Note: the PDK is modified. The flow below ran on IHP SG13G2 with a modified .lib file, in which the cells' delays, pin capacitances and power were randomly rescaled. The results are therefore not those of the original IHP SG13G2. The other PDK files (.lef, .gds, wire RC) are unchanged.

[src/rtl/hamming_pkg.sv]
// Shared Hamming(12,8) definitions: code geometry plus the syndrome,
// extract and encode helpers used by both the encoder and the decoder.
package hamming_pkg;

  localparam int DATA_W = 8;
  localparam int CW_W   = 12;

  // Hamming position (1-based) of each data bit d0..d7.
  localparam int DATA_POS [0:DATA_W-1] = '{3, 5, 6, 7, 9, 10, 11, 12};

  // Bit k of the syndrome is the even parity over every position whose
  // index has bit k set, parity positions included.
  function automatic logic [3:0] calc_syndrome(input logic [CW_W-1:0] cw);
    logic [3:0] s;
    s = '0;
    for (int pos = 1; pos <= CW_W; pos++) begin
      for (int k = 0; k < 4; k++) begin
        if (pos[k]) begin
          s[k] = s[k] ^ cw[pos-1];
        end
      end
    end
    return s;
  endfunction

  // Gathers d0..d7 from their code positions.
  function automatic logic [DATA_W-1:0] extract_data(input logic [CW_W-1:0] cw);
    logic [DATA_W-1:0] d;
    d = '0;
    for (int i = 0; i < DATA_W; i++) begin
      d[i] = cw[DATA_POS[i]-1];
    end
    return d;
  endfunction

  // With the parity positions still zero, the syndrome of the data-only
  // word is exactly the parity needed at positions 1, 2, 4 and 8.
  function automatic logic [CW_W-1:0] encode_data(input logic [DATA_W-1:0] d);
    logic [CW_W-1:0] cw;
    logic [3:0]      p;
    cw = '0;
    for (int i = 0; i < DATA_W; i++) begin
      cw[DATA_POS[i]-1] = d[i];
    end
    p     = calc_syndrome(cw);
    cw[0] = p[0];
    cw[1] = p[1];
    cw[3] = p[2];
    cw[7] = p[3];
    return cw;
  endfunction

endpackage

[src/rtl/hamming_decoder_12to8_pipe_correct.sv]
// Combinational single-error correction for one Hamming(12,8) codeword.
// The syndrome is computed upstream with calc_syndrome and arrives already
// registered, so this block only flips, extracts and raises the flags.
module hamming_correct_12
  import hamming_pkg::*;
(
  input  logic [CW_W-1:0]   codeword,
  input  logic [3:0]        syndrome,
  output logic [DATA_W-1:0] data,
  output logic              corrected,
  output logic              uncorrectable
);

  logic [CW_W-1:0] fixed;

  // Flip the position named by a 1..12 syndrome; 13..15 cannot be a single error.
  always_comb begin
    fixed         = codeword;
    corrected     = 1'b0;
    uncorrectable = 1'b0;
    if (syndrome >= 4'd13) begin
      uncorrectable = 1'b1;
    end else if (syndrome != 4'd0) begin
      corrected = 1'b1;
      for (int p = 1; p <= CW_W; p++) begin
        if (syndrome == p[3:0]) begin
          fixed[p-1] = ~codeword[p-1];
        end
      end
    end
    data = extract_data(fixed);
  end

endmodule

[src/rtl/hamming_decoder_12to8_pipe.sv]
// Two-stage Hamming(12,8) SEC decoder with valid/ready on both sides and
// saturating corrected/uncorrectable beat counters.
module hamming_decoder_12to8_pipe
  import hamming_pkg::*;
#(
  parameter int COUNT_W = 16
)
(
  input  logic               clk,
  input  logic               rst,
  input  logic               in_valid,
  output logic               in_ready,
  input  logic [CW_W-1:0]    in_codeword,
  output logic               out_valid,
  input  logic               out_ready,
  output logic [DATA_W-1:0]  out_data,
  output logic               out_corrected,
  output logic               out_uncorrectable,
  output logic [3:0]         out_syndrome,
  input  logic               clr_counters,
  output logic [COUNT_W-1:0] cnt_corrected,
  output logic [COUNT_W-1:0] cnt_uncorrectable
);

  localparam logic [COUNT_W-1:0] CNT_MAX = '1;

  logic              adv;
  logic              s1_valid;
  logic [CW_W-1:0]   s1_codeword;
  logic [3:0]        s1_syndrome;
  logic [DATA_W-1:0] fix_data;
  logic              fix_corrected;
  logic              fix_uncorrectable;
  logic              s1_moves;

  // The whole pipe advances together whenever the output slot is free or draining.
  assign adv      = !out_valid || out_ready;
  assign in_ready = adv;
  assign s1_moves = adv && s1_valid;

  hamming_correct_12 u_correct (
    .codeword      (s1_codeword),
    .syndrome      (s1_syndrome),
    .data          (fix_data),
    .corrected     (fix_corrected),
    .uncorrectable (fix_uncorrectable)
  );

  // Stage 1: capture the incoming codeword together with its syndrome.
  always_ff @(posedge clk or posedge rst) begin
    if (rst) begin
      s1_valid    <= 1'b0;
      s1_codeword <= '0;
      s1_syndrome <= '0;
    end else if (adv) begin
      s1_valid    <= in_valid;
      s1_codeword <= in_codeword;
      s1_syndrome <= calc_syndrome(in_codeword);
    end
  end

  // Stage 2: register corrected data and flags; bubbles load zeros so idle outputs read 0.
  always_ff @(posedge clk or posedge rst) begin
    if (rst) begin
      out_valid         <= 1'b0;
      out_data          <= '0;
      out_corrected     <= 1'b0;
      out_uncorrectable <= 1'b0;
      out_syndrome      <= '0;
    end else if (adv) begin
      out_valid <= s1_valid;
      if (s1_valid) begin
        out_data          <= fix_data;
        out_corrected     <= fix_corrected;
        out_uncorrectable <= fix_uncorrectable;
        out_syndrome      <= s1_syndrome;
      end else begin
        out_data          <= '0;
        out_corrected     <= 1'b0;
        out_uncorrectable <= 1'b0;
        out_syndrome      <= '0;
      end
    end
  end

  // Count corrected beats as they enter stage 2; clear beats a same-cycle increment.
  always_ff @(posedge clk or posedge rst) begin
    if (rst) begin
      cnt_corrected <= '0;
    end else if (clr_counters) begin
      cnt_corrected <= '0;
    end else if (s1_moves && fix_corrected && (cnt_corrected != CNT_MAX)) begin
      cnt_corrected <= cnt_corrected + 1'b1;
    end
  end

  // Count uncorrectable beats the same way, saturating at all-ones.
  always_ff @(posedge clk or posedge rst) begin
    if (rst) begin
      cnt_uncorrectable <= '0;
    end else if (clr_counters) begin
      cnt_uncorrectable <= '0;
    end else if (s1_moves && fix_uncorrectable && (cnt_uncorrectable != CNT_MAX)) begin
      cnt_uncorrectable <= cnt_uncorrectable + 1'b1;
    end
  end

endmodule

[config.mk]
export PLATFORM = ihp-sg13g2
export DESIGN_NAME = hamming_decoder_12to8_pipe
export DESIGN_NICKNAME = d
export VERILOG_FILES = /design/src/rtl/hamming_pkg.sv /design/src/rtl/hamming_decoder_12to8_pipe_correct.sv /design/src/rtl/hamming_decoder_12to8_pipe.sv
export SDC_FILE = /design/constraint.sdc
export NUM_CORES = 1
export LEC_CHECK = 0
export ABC_AREA = 1
export BUFFER_PORTS_ARGS = -buffer_cell sg13g2_buf_4
export CAP_MARGIN = 5
export CORE_ASPECT_RATIO = 1.1
export CORE_UTILIZATION = 35
export CTS_CLUSTER_SIZE = 6
export DETAILED_ROUTE_END_ITERATION = 6
export GPL_TIMING_DRIVEN = 0
export LIB_FILES = /design/modified/sg13g2_stdcell_typ_1p20V_25C.lib
export SYNTH_ARGS = -nofsm -noshare
export SYNTH_HDL_FRONTEND = slang
export SYNTH_SLANG_ARGS = --single-unit
[constraint.sdc]
create_clock -name clk -period 5.2 [get_ports clk]
set_input_delay 1.56 -clock clk [delete_from_list [all_inputs] [get_ports clk]]
set_output_delay 1.56 -clock clk [all_outputs]
set_load 0.05 [all_outputs]
[ihp-sg13g2_excerpts/config.mk]
# Some lines of ihp-sg13g2/config.mk
# A value set with ?= is a default, which the design's own settings replace.
export DONT_USE_CELLS += \
sg13g2_lgcp_1 \
sg13g2_sighold \
sg13g2_slgcp_1 \
sg13g2_dfrbp_2
export MIN_ROUTING_LAYER    ?= Metal2
export MAX_ROUTING_LAYER    ?= Metal5
[ihp-sg13g2_excerpts/tech.lef]
# Some lines of ihp-sg13g2/lef/sg13g2_tech.lef
LAYER Metal2
  TYPE ROUTING ;
  DIRECTION VERTICAL ;
  PITCH 0.48 ;
  WIDTH 0.20 ;
END Metal2
LAYER Metal3
  TYPE ROUTING ;
  DIRECTION HORIZONTAL ;
  PITCH 0.42 ;
  WIDTH 0.20 ;
END Metal3
LAYER Metal4
  TYPE ROUTING ;
  DIRECTION VERTICAL ;
  PITCH 0.48 ;
  WIDTH 0.20 ;
END Metal4
LAYER Metal5
  TYPE ROUTING ;
  DIRECTION HORIZONTAL ;
  PITCH 0.42 ;
  WIDTH 0.20 ;
END Metal5
# Some lines of ihp-sg13g2/lef/sg13g2_stdcell.lef
SITE CoreSite
  CLASS CORE ;
  SIZE 0.48 BY 3.78 ;
END CoreSite
[ihp-sg13g2_excerpts/setRC.tcl]
# Some lines of ihp-sg13g2/setRC.tcl
# kohm/um and pF/um, for estimates until the routed wires are extracted.
set_layer_rc -layer Metal2 -resistance 2.53519E-03 -capacitance 1.69121E-04
set_layer_rc -layer Metal3 -resistance 1.54329E-03 -capacitance 1.82832E-04
set_layer_rc -layer Metal4 -resistance 6.31424E-04 -capacitance 1.66454E-04
set_layer_rc -layer Metal5 -resistance 6.84051E-04 -capacitance 8.57431E-05
set_wire_rc -signal -resistance 2.07259E-03 -capacitance 1.73072E-04
set_wire_rc -clock -resistance 2.48603E-03 -capacitance 1.44812E-04
[ihp-sg13g2_excerpts/modified/cells.lib]
/* modified .lib (not the original values) */
/* Excerpt of the modified library that the flow read. Cells: for some kinds of gate, the type with
   the most total area after synthesis. Some cells of the worst setup path after layout are
   included. Delay tables are given for some arcs of that path, cut to the rows and columns near its
   slews and loads. Further tables are examples, with their first few index points only. Everything
   else is left out. */
/* /design/modified/sg13g2_stdcell_typ_1p20V_25C.lib (modified) */
library (sg13g2_stdcell_typ_1p20V_25C) {
  delay_model : table_lookup;
  capacitive_load_unit (1,pf);
  leakage_power_unit : "1pW";
  time_unit : "1ns";
  voltage_unit : "1V";
  input_threshold_pct_fall : 50;
  input_threshold_pct_rise : 50;
  nom_voltage : 1.2;
  output_threshold_pct_fall : 50;
  output_threshold_pct_rise : 50;
  slew_lower_threshold_pct_fall : 20;
  slew_lower_threshold_pct_rise : 20;
  slew_upper_threshold_pct_fall : 80;
  slew_upper_threshold_pct_rise : 80;
  power_lut_template (POWER_7x7ds1) {
    variable_1 : input_transition_time;
    variable_2 : total_output_net_capacitance;
  }
  lu_table_template (TIMING_DELAY_7x7ds1) {
    variable_1 : input_net_transition;
    variable_2 : total_output_net_capacitance;
  }
  power_lut_template (passive_POWER_7x1ds1) {
    variable_1 : input_transition_time;
  }
  cell (sg13g2_a21oi_1) {
    area : 9.072;
    cell_leakage_power : 154.544;
    pin (Y) {
      direction : "output";
      function : "!((A1*A2)+B1)";
      timing () {
        related_pin : "A1";
        timing_sense : negative_unate;
        timing_type : combinational;
        cell_rise (TIMING_DELAY_7x7ds1) {
          index_1 ("0.0186, 0.0966, 0.174");
          index_2 ("0.001, 0.0234");
          values ( \
            "0.0572304, 0.218018", \
            "0.0886303, 0.257618", \
            "0.105819, 0.290911" \
          );
        }
      }
    }
    pin (A1) {
      direction : "input";
      capacitance : 0.00346601;
      rise_capacitance : 0.00343381;
      fall_capacitance : 0.00349821;
    }
    pin (A2) {
      direction : "input";
      capacitance : 0.00350691;
      rise_capacitance : 0.00356019;
      fall_capacitance : 0.00345363;
    }
    pin (B1) {
      direction : "input";
      capacitance : 0.00331003;
      rise_capacitance : 0.00339112;
      fall_capacitance : 0.00322896;
    }
  }
  cell (sg13g2_buf_1) {
    area : 7.2576;
    cell_leakage_power : 126.865;
    pin (X) {
      direction : "output";
      function : "A";
      timing () {
        related_pin : "A";
        timing_sense : positive_unate;
        timing_type : combinational;
        cell_rise (TIMING_DELAY_7x7ds1) {
          index_1 ("0.0186, 0.0966, 0.174");
          index_2 ("0.001, 0.0234, 0.039, 0.0648");
          values ( \
            "0.0919467, 0.213333, 0.293948, 0.427015", \
            "0.153502, 0.276072, 0.356819, 0.489677", \
            "0.192008, 0.315941, 0.396535, 0.529616" \
          );
        }
        cell_fall (TIMING_DELAY_7x7ds1) {
          index_1 ("0.0966, 0.174, 0.3294");
          index_2 ("0.001, 0.0234, 0.039");
          values ( \
            "0.15814, 0.262952, 0.327607", \
            "0.195029, 0.302408, 0.367266", \
            "0.245541, 0.35999, 0.424671" \
          );
        }
      }
    }
    pin (A) {
      direction : "input";
      capacitance : 0.00233129;
      rise_capacitance : 0.00236151;
      fall_capacitance : 0.00230107;
    }
  }
  cell (sg13g2_dfrbpq_1) {
    area : 48.9888;
    cell_leakage_power : 347.151;
    pin (Q) {
      direction : "output";
      function : "IQ";
      timing () {
        related_pin : "CLK";
        timing_sense : non_unate;
        timing_type : rising_edge;
        cell_rise (TIMING_DELAY_7x7ds1) {
          index_1 ("0.0186, 0.0966, 0.174");
          index_2 ("0.001, 0.0234, 0.039");
          values ( \
            "0.298556, 0.423172, 0.505906", \
            "0.370317, 0.496031, 0.578986", \
            "0.419344, 0.544828, 0.627762" \
          );
        }
      }
    }
    pin (CLK) {
      direction : "input";
      capacitance : 0.00243732;
      rise_capacitance : 0.00261303;
      fall_capacitance : 0.00223232;
      internal_power () {
        rise_power (passive_POWER_7x1ds1) {
          index_1 ("0.0186, 0.0966");
          values ( \
            "0.00596527, 0.00575667" \
          );
        }
      }
    }
    pin (D) {
      direction : "input";
      capacitance : 0.00124927;
      rise_capacitance : 0.00124039;
      fall_capacitance : 0.00125815;
    }
    pin (RESET_B) {
      direction : "input";
      capacitance : 0.00447626;
      rise_capacitance : 0.004485;
      fall_capacitance : 0.00446897;
    }
    ff (IQ,IQN) {
      clear : "RESET_B'";
      clocked_on : "CLK";
      next_state : "D";
    }
  }
  cell (sg13g2_inv_1) {
    area : 5.4432;
    cell_leakage_power : 43.4722;
    pin (Y) {
      direction : "output";
      function : "!(A)";
      timing () {
        related_pin : "A";
        timing_sense : negative_unate;
        timing_type : combinational;
        cell_fall (TIMING_DELAY_7x7ds1) {
          index_1 ("0.3294, 0.6408");
          index_2 ("0.001, 0.0234");
          values ( \
            "0.115782, 0.36714", \
            "0.149445, 0.503347" \
          );
        }
      }
    }
    pin (A) {
      direction : "input";
      capacitance : 0.00364166;
      rise_capacitance : 0.00370738;
      fall_capacitance : 0.00357595;
    }
  }
  cell (sg13g2_mux2_1) {
    area : 18.144;
    cell_leakage_power : 251.266;
    pin (X) {
      direction : "output";
      function : "(!S*A0)+(S*A1)";
      timing () {
        related_pin : "A0";
        timing_sense : positive_unate;
        timing_type : combinational;
        cell_rise (TIMING_DELAY_7x7ds1) {
          index_1 ("0.0186, 0.0966, 0.174");
          index_2 ("0.001, 0.0234");
          values ( \
            "0.113533, 0.215019", \
            "0.164568, 0.266532", \
            "0.199297, 0.302544" \
          );
        }
      }
    }
    pin (A0) {
      direction : "input";
      capacitance : 0.00361472;
      rise_capacitance : 0.00366991;
      fall_capacitance : 0.0035595;
    }
    pin (A1) {
      direction : "input";
      capacitance : 0.00374999;
      rise_capacitance : 0.00380497;
      fall_capacitance : 0.00369502;
    }
    pin (S) {
      direction : "input";
      capacitance : 0.0065654;
      rise_capacitance : 0.00662557;
      fall_capacitance : 0.00650524;
    }
  }
  cell (sg13g2_nand2_1) {
    area : 7.2576;
    cell_leakage_power : 51.9972;
    pin (Y) {
      direction : "output";
      function : "!(A*B)";
      timing () {
        related_pin : "A";
        timing_sense : negative_unate;
        timing_type : combinational;
        cell_rise (TIMING_DELAY_7x7ds1) {
          index_1 ("0.0186, 0.0966, 0.174");
          index_2 ("0.001, 0.0234, 0.039");
          values ( \
            "0.027716, 0.10597, 0.158717", \
            "0.0533208, 0.158006, 0.212635", \
            "0.0660987, 0.199236, 0.260389" \
          );
        }
      }
      internal_power () {
        related_pin : "B";
        rise_power (POWER_7x7ds1) {
          index_1 ("0.0186, 0.0966");
          index_2 ("0.001, 0.0234, 0.039");
          values ( \
            "0.00163043, 0.00175375, 0.00173312", \
            "0.00150292, 0.00163996, 0.00164431" \
          );
        }
      }
    }
    pin (A) {
      direction : "input";
      capacitance : 0.00268391;
      rise_capacitance : 0.00272271;
      fall_capacitance : 0.00264512;
    }
    pin (B) {
      direction : "input";
      capacitance : 0.00276965;
      rise_capacitance : 0.00287931;
      fall_capacitance : 0.00265999;
    }
  }
  cell (sg13g2_nor2_1) {
    area : 7.2576;
    cell_leakage_power : 107.801;
    pin (Y) {
      direction : "output";
      function : "!(A+B)";
      internal_power () {
        related_pin : "B";
        rise_power (POWER_7x7ds1) {
          index_1 ("0.0186, 0.0966, 0.174");
          index_2 ("0.001, 0.0234");
          values ( \
            "0.00161027, 0.00191146", \
            "0.00155014, 0.00172886", \
            "0.00166122, 0.00171292" \
          );
        }
      }
    }
    pin (A) {
      direction : "input";
      capacitance : 0.00361841;
      rise_capacitance : 0.00358449;
      fall_capacitance : 0.00365232;
    }
    pin (B) {
      direction : "input";
      capacitance : 0.00347368;
      rise_capacitance : 0.0035614;
      fall_capacitance : 0.00338595;
    }
  }
  cell (sg13g2_nor2b_1) {
    area : 9.072;
    pin (Y) {
      direction : "output";
      function : "!(A+!B_N)";
      timing () {
        related_pin : "A";
        timing_sense : negative_unate;
        timing_type : combinational;
        cell_rise (TIMING_DELAY_7x7ds1) {
          index_1 ("0.0186, 0.0966, 0.174");
          index_2 ("0.001, 0.0234");
          values ( \
            "0.0363817, 0.173131", \
            "0.0600017, 0.209461", \
            "0.0727348, 0.243906" \
          );
        }
      }
    }
    pin (A) {
      direction : "input";
      capacitance : 0.00347894;
      rise_capacitance : 0.00356688;
      fall_capacitance : 0.003391;
    }
    pin (B_N) {
      direction : "input";
      capacitance : 0.00269646;
      rise_capacitance : 0.00273239;
      fall_capacitance : 0.00266053;
    }
  }
  cell (sg13g2_o21ai_1) {
    area : 9.072;
    cell_leakage_power : 145.636;
    pin (Y) {
      direction : "output";
      function : "!((A1+A2)*B1)";
      timing () {
        related_pin : "A1";
        timing_sense : negative_unate;
        timing_type : combinational;
        cell_rise (TIMING_DELAY_7x7ds1) {
          index_1 ("0.0186, 0.0966, 0.174");
          index_2 ("0.001, 0.0234");
          values ( \
            "0.126999, 0.424891", \
            "0.181162, 0.486461", \
            "0.21638, 0.539153" \
          );
        }
      }
    }
    pin (A1) {
      direction : "input";
      capacitance : 0.00286582;
      rise_capacitance : 0.00294455;
      fall_capacitance : 0.00278708;
    }
    pin (A2) {
      direction : "input";
      capacitance : 0.00283951;
      rise_capacitance : 0.00299841;
      fall_capacitance : 0.00268061;
    }
    pin (B1) {
      direction : "input";
      capacitance : 0.00272819;
      rise_capacitance : 0.00280468;
      fall_capacitance : 0.00265169;
    }
  }
  cell (sg13g2_xnor2_1) {
    area : 14.5152;
    cell_leakage_power : 169.447;
    pin (Y) {
      direction : "output";
      function : "!(A^B)";
      timing () {
        related_pin : "A";
        timing_sense : non_unate;
        timing_type : combinational;
        cell_rise (TIMING_DELAY_7x7ds1) {
          index_1 ("0.0186, 0.0966");
          index_2 ("0.001, 0.0234");
          values ( \
            "0.0783304, 0.268438", \
            "0.11799, 0.31476" \
          );
        }
      }
    }
    pin (A) {
      direction : "input";
      capacitance : 0.00584666;
      rise_capacitance : 0.00588118;
      fall_capacitance : 0.00581214;
    }
    pin (B) {
      direction : "input";
      capacitance : 0.00529184;
      rise_capacitance : 0.00531399;
      fall_capacitance : 0.00526969;
    }
  }
}
# results with the modified .lib
---- Cells and area after synthesis, for the excerpt's cell types ----
instances and area
  cell type         count  area (um2)
  dfrbpq_1          60     2939.3
  nor2_1            71     515.3
  nand2_1           38     275.8
  xnor2_1           17     246.8
  a21oi_1           27     244.9
  inv_1             40     217.7
  o21ai_1           16     145.2
  nor2b_1           12     108.9
  buf_1             10     72.6
  mux2_1            2      36.3
  other types (13)  80     827.4
  total             373    5630.1

---- Slew, load and delay along the final worst setup path ----
Loads are pin plus wire capacitance. Wire resistance can move a delay away from a plain table lookup.
launch
  path kind ............................... input port to output port
  arrival at the input port ............... 1.5600 ns
arc by arc
  cell type  arc     transitions   wire delay to the input (ns)  slew at the input (ns)  fanout  output load (pF)  arc delay (ns)
  buf_4      A to X  fall to fall  0.0001                        0.0002                  1       0.0050            0.1042
  nor2b_1    A to Y  fall to rise  0.0000                        0.0344                  2       0.0077            0.0827
  buf_1      A to X  rise to rise  0.0000                        0.0835                  3       0.0146            0.2177
  buf_1      A to X  rise to rise  0.0001                        0.1268                  8       0.0452            0.4040
  inv_1      A to Y  rise to fall  0.0013                        0.3502                  4       0.0171            0.3035
  buf_1      A to X  fall to fall  0.0001                        0.2390                  3       0.0171            0.2951
  buf_4      A to X  fall to fall  0.0004                        0.1212                  1       0.0532            0.2674
at the end point
  arrival ................................. 3.2376 ns
  data required time ...................... 3.6400 ns
  path slack .............................. 0.4024 ns

# results with the modified .lib
==> impl_metrics.ini <==
[routing]
wl_metal3_mm = 5.08
routed_wl_mm = 11.5
dr.pass1.iters = 4
drc = 0
ant_nets = 0
via_count = 2699
drtIter0Drc = 180
wl_metal4_um = 117
metal2_length_mm = 6.30
wl_per_cell_um = 24.1
via_per_inst = 5.65

[clocking]
cts-root-buf = buf_4
cts_max_level = 4
cts_buffers = 17
cts_tree = done
cts_sinks = 60
holdBufCountCts = 0
cts_resized = 0
insertion_delay_ns = 0.69
cts_setup_buffers = 0
clock_path_buffers = 2
path_clk_slew_ns = 0.07

[pwr]
power_leakage_nw = 649
power_frac_seq_pct = 44.3
p_switching_mw = 0.292
p_int_mw = 0.588
p_sw_share_pct = 33.2
peakVddDrop_mv = 1.96
combPwrFrac_pct = 21.7
p_per_area_nw_per_um2 = 124
clkPwrFrac_pct = 34.0

[sta]
grt_setup_unrepaired = false
period_needed_ns = 4.80
setup_violations = 0
fmax_mhz = 208
slew_headroom_pct = 83.6
worst_pin_slew_ns = 0.410
drv_fanout = 1
finalHoldViolations = 0
slew_viol_final = 0
finalClockSkew_ns = 0.00805
setup_tns_ns = 0
finalCritPeriodShare_pct = 92.3

[yosys]
synth_xor_area_share_pct = 5.16
synth_mux_area_share_pct = 0.645
synth.largest_area_cell = dfrbpq_1
synth_warnings = 1
synth_comb_area_leader = simple AND/OR/NAND/NOR gates
synthCells = 373
seq_area_frac_synth_pct = 52.2
synth_cell_types = 23
synth_most_common_cell = nor2_1
syn_nets = 390
synthTopCellsByCount = nor2_1 (71), dfrbpq_1 (60), inv_1 (40), nand2_1 (38), nand3_1 (28)
synth_compound_area_share_pct = 7.38
synth_area_leaders = dfrbpq_1 (52%), nor2_1 (9.2%), nand2_1 (4.9%)
avgSynthCellArea_um2 = 15.1
synth_area_um2 = 5630
synth-main-ff-cell = dfrbpq_1
synthSimpleGateAreaFrac_pct = 28.7
synth_top_area_share_pct = 52.2
ys_seq_elements = 60

[hold_path]
whs_path_depth = 1
min_path_type = reg -> reg

[global_routing]
gr-total-overflow = 0
grt_pass1_wl_mm = 18.6
grt_max_degree = 17
antenna_found_initial = 0
grt_util_all_layers_pct = 6.34
grt_pass1_vias = 2820

[worst_setup_path]
cpPeakStageDelay_ns = 0.40
end_kind = primary output
worstSetupPathDepth = 7
start_kind = input pin
r2r_cells = 15
critPathMostFrequentCell = buf_1
crit_type = in -> out
cp_slowest_cell = buf_1
cp_top_family = buffers and inverters
crit_chain = buf_4, nor2b_1, buf_1, buf_1, inv_1, buf_1, buf_4
required_ns = 3.64
crit_arrival_ns = 3.24
cp_num_buf_inv = 6
cp_max_fo = 8

[finish]
design_area_um2 = 7130
fin_util_pct = 46.0
syn_to_final_growth_pct = 26.6
diodes = 0
drive_above_1_share_pct = 21.3
final_nets = 493
nFillCells = 920

[placed_design]
portBuffers = 63
placement.cell_area_um2 = 6700
gp_congestion = 0.523
dp_hpwl_mm = 9.27

[floorplan]
io_pins = 65
row_count = 34
die_area_um2 = 26200
coreArea_um2 = 15500
initial_core_util_pct = 36.4
die_y_um = 168
tap_cells = 0
die_x_um = 156

[outcome]
status = complete, but fails checks
violations = max-fanout violations

[run]
drv_cap = 0
-- stage by stage --
stage               hold slack, ns  total power [mW]  worst slack [ns]  instances
floorplan                    0.535             0.518             0.971        373
global placement             0.531             0.584             0.341        436
detailed placement           0.538             0.591             0.384        457
CTS                          0.579             0.893             0.374        478
global route                 0.603             0.936             0.212        478
finish                       0.575             0.881             0.402        478
-- kinds of logic (layout without fill, tap and decap cells) --
logic type / count (synthesis) / after routing
AO/OA/AOI/OAI: 45 / 45
XOR/XNOR: 20 / 20
buffers and inverters: 54 / 159
flip-flops: 60 / 60
multiplexers: 2 / 2
AND/OR/NAND/NOR: 192 / 192
-- cell usage in the layout (no fill, tap or decap), types with 16 or more instances in the layout --
master | Yosys | routed
buf_1 | 10 | 31
buf_8 | 0 | 16
o21ai_1 | 16 | 16
nor2_1 | 71 | 71
nand2_1 | 38 | 38
nand3_1 | 28 | 28
dfrbpq_1 | 60 | 60
nor3_1 | 19 | 19
buf_4 | 1 | 65
xnor2_1 | 17 | 17
inv_1 | 40 | 40
a21oi_1 | 27 | 27
-- worst register-to-register path, stage delays in order (launching register included) --
cell      delay [ns]
dfrbpq_1        0.47
nand3_1         0.22
nor2b_2         0.11
nand4_1         0.28
nor2b_2         0.13
nand2_2         0.09
nor2b_2         0.09
nand2_2         0.10
nor2_2          0.11
nand3_1         0.12
nand2_2         0.09
buf_1           0.36
nand2_2         0.28
inv_4           0.14
nand2_1         0.08
nand2_1         0.06
-- power by group through the flow --
| stage | clock network (mW) | logic (mW) | registers (mW) |
|---|---|---|---|
| after detailed placement | 0 | 0.194 | 0.398 |
| after global routing | 0.329 | 0.212 | 0.395 |
| after floorplan | 0 | 0.0721 | 0.446 |
| final | 0.300 | 0.191 | 0.390 |
| after CTS | 0.307 | 0.194 | 0.391 |
| after global placement | 0 | 0.186 | 0.399 |
-- final cells by class --
class,count,area (um^2),share of cell area (%)
Sequential cell,60,2940,41.3
Buffer,11,87.1,1.22
Multi-Input combinational cell,259,2360,33.1
Timing Repair Buffer,84,1070,15.0
Inverter,43,243,3.41
Clock buffer,21,428,6.01
-- registers in the layout (all words and copies together) (netlist names) --
| signal | cells |
|---|---|
| out_uncorrectable | 1 |
| cnt_corrected | 16 |
| out_corrected | 1 |
| cnt_uncorrectable | 16 |
| out_syndrome | 4 |
| out_valid | 1 |
| s1_codeword | 8 |
| s1_syndrome | 4 |
| out_data | 8 |
| s1_valid | 1 |
-- path summary, 6_finish.rpt --
check / startpoint / endpoint / slack (ns)
worst min register to register: out_uncorrectable$_DFFE_PP0P_ / out_uncorrectable$_DFFE_PP0P_ / 0.58
worst min-delay path: out_uncorrectable$_DFFE_PP0P_ / out_uncorrectable$_DFFE_PP0P_ / 0.58
worst max-delay path: out_ready / in_ready / 0.40
worst max register to register: cnt_corrected[0]$_DFFE_PP0P_ / cnt_corrected[10]$_DFFE_PP0P_ / 2.24
min in group asynchronous: rst / s1_syndrome[2]$_DFFE_PP0P_ / 1.62
max in group asynchronous: rst / s1_valid$_DFFE_PP0P_ / 2.37
-- layer usage --
layer / share of wire, % / track usage, % / up-vias
Metal1: - / - / 1467
Metal2: 55 / 15.9 / 1205
Metal3: 44 / 10.0 / 27
Metal4: 1.0 / 0 / 0
Metal5: 0 / 0 / -
Note: power is estimated with default switching activity, not from simulation.
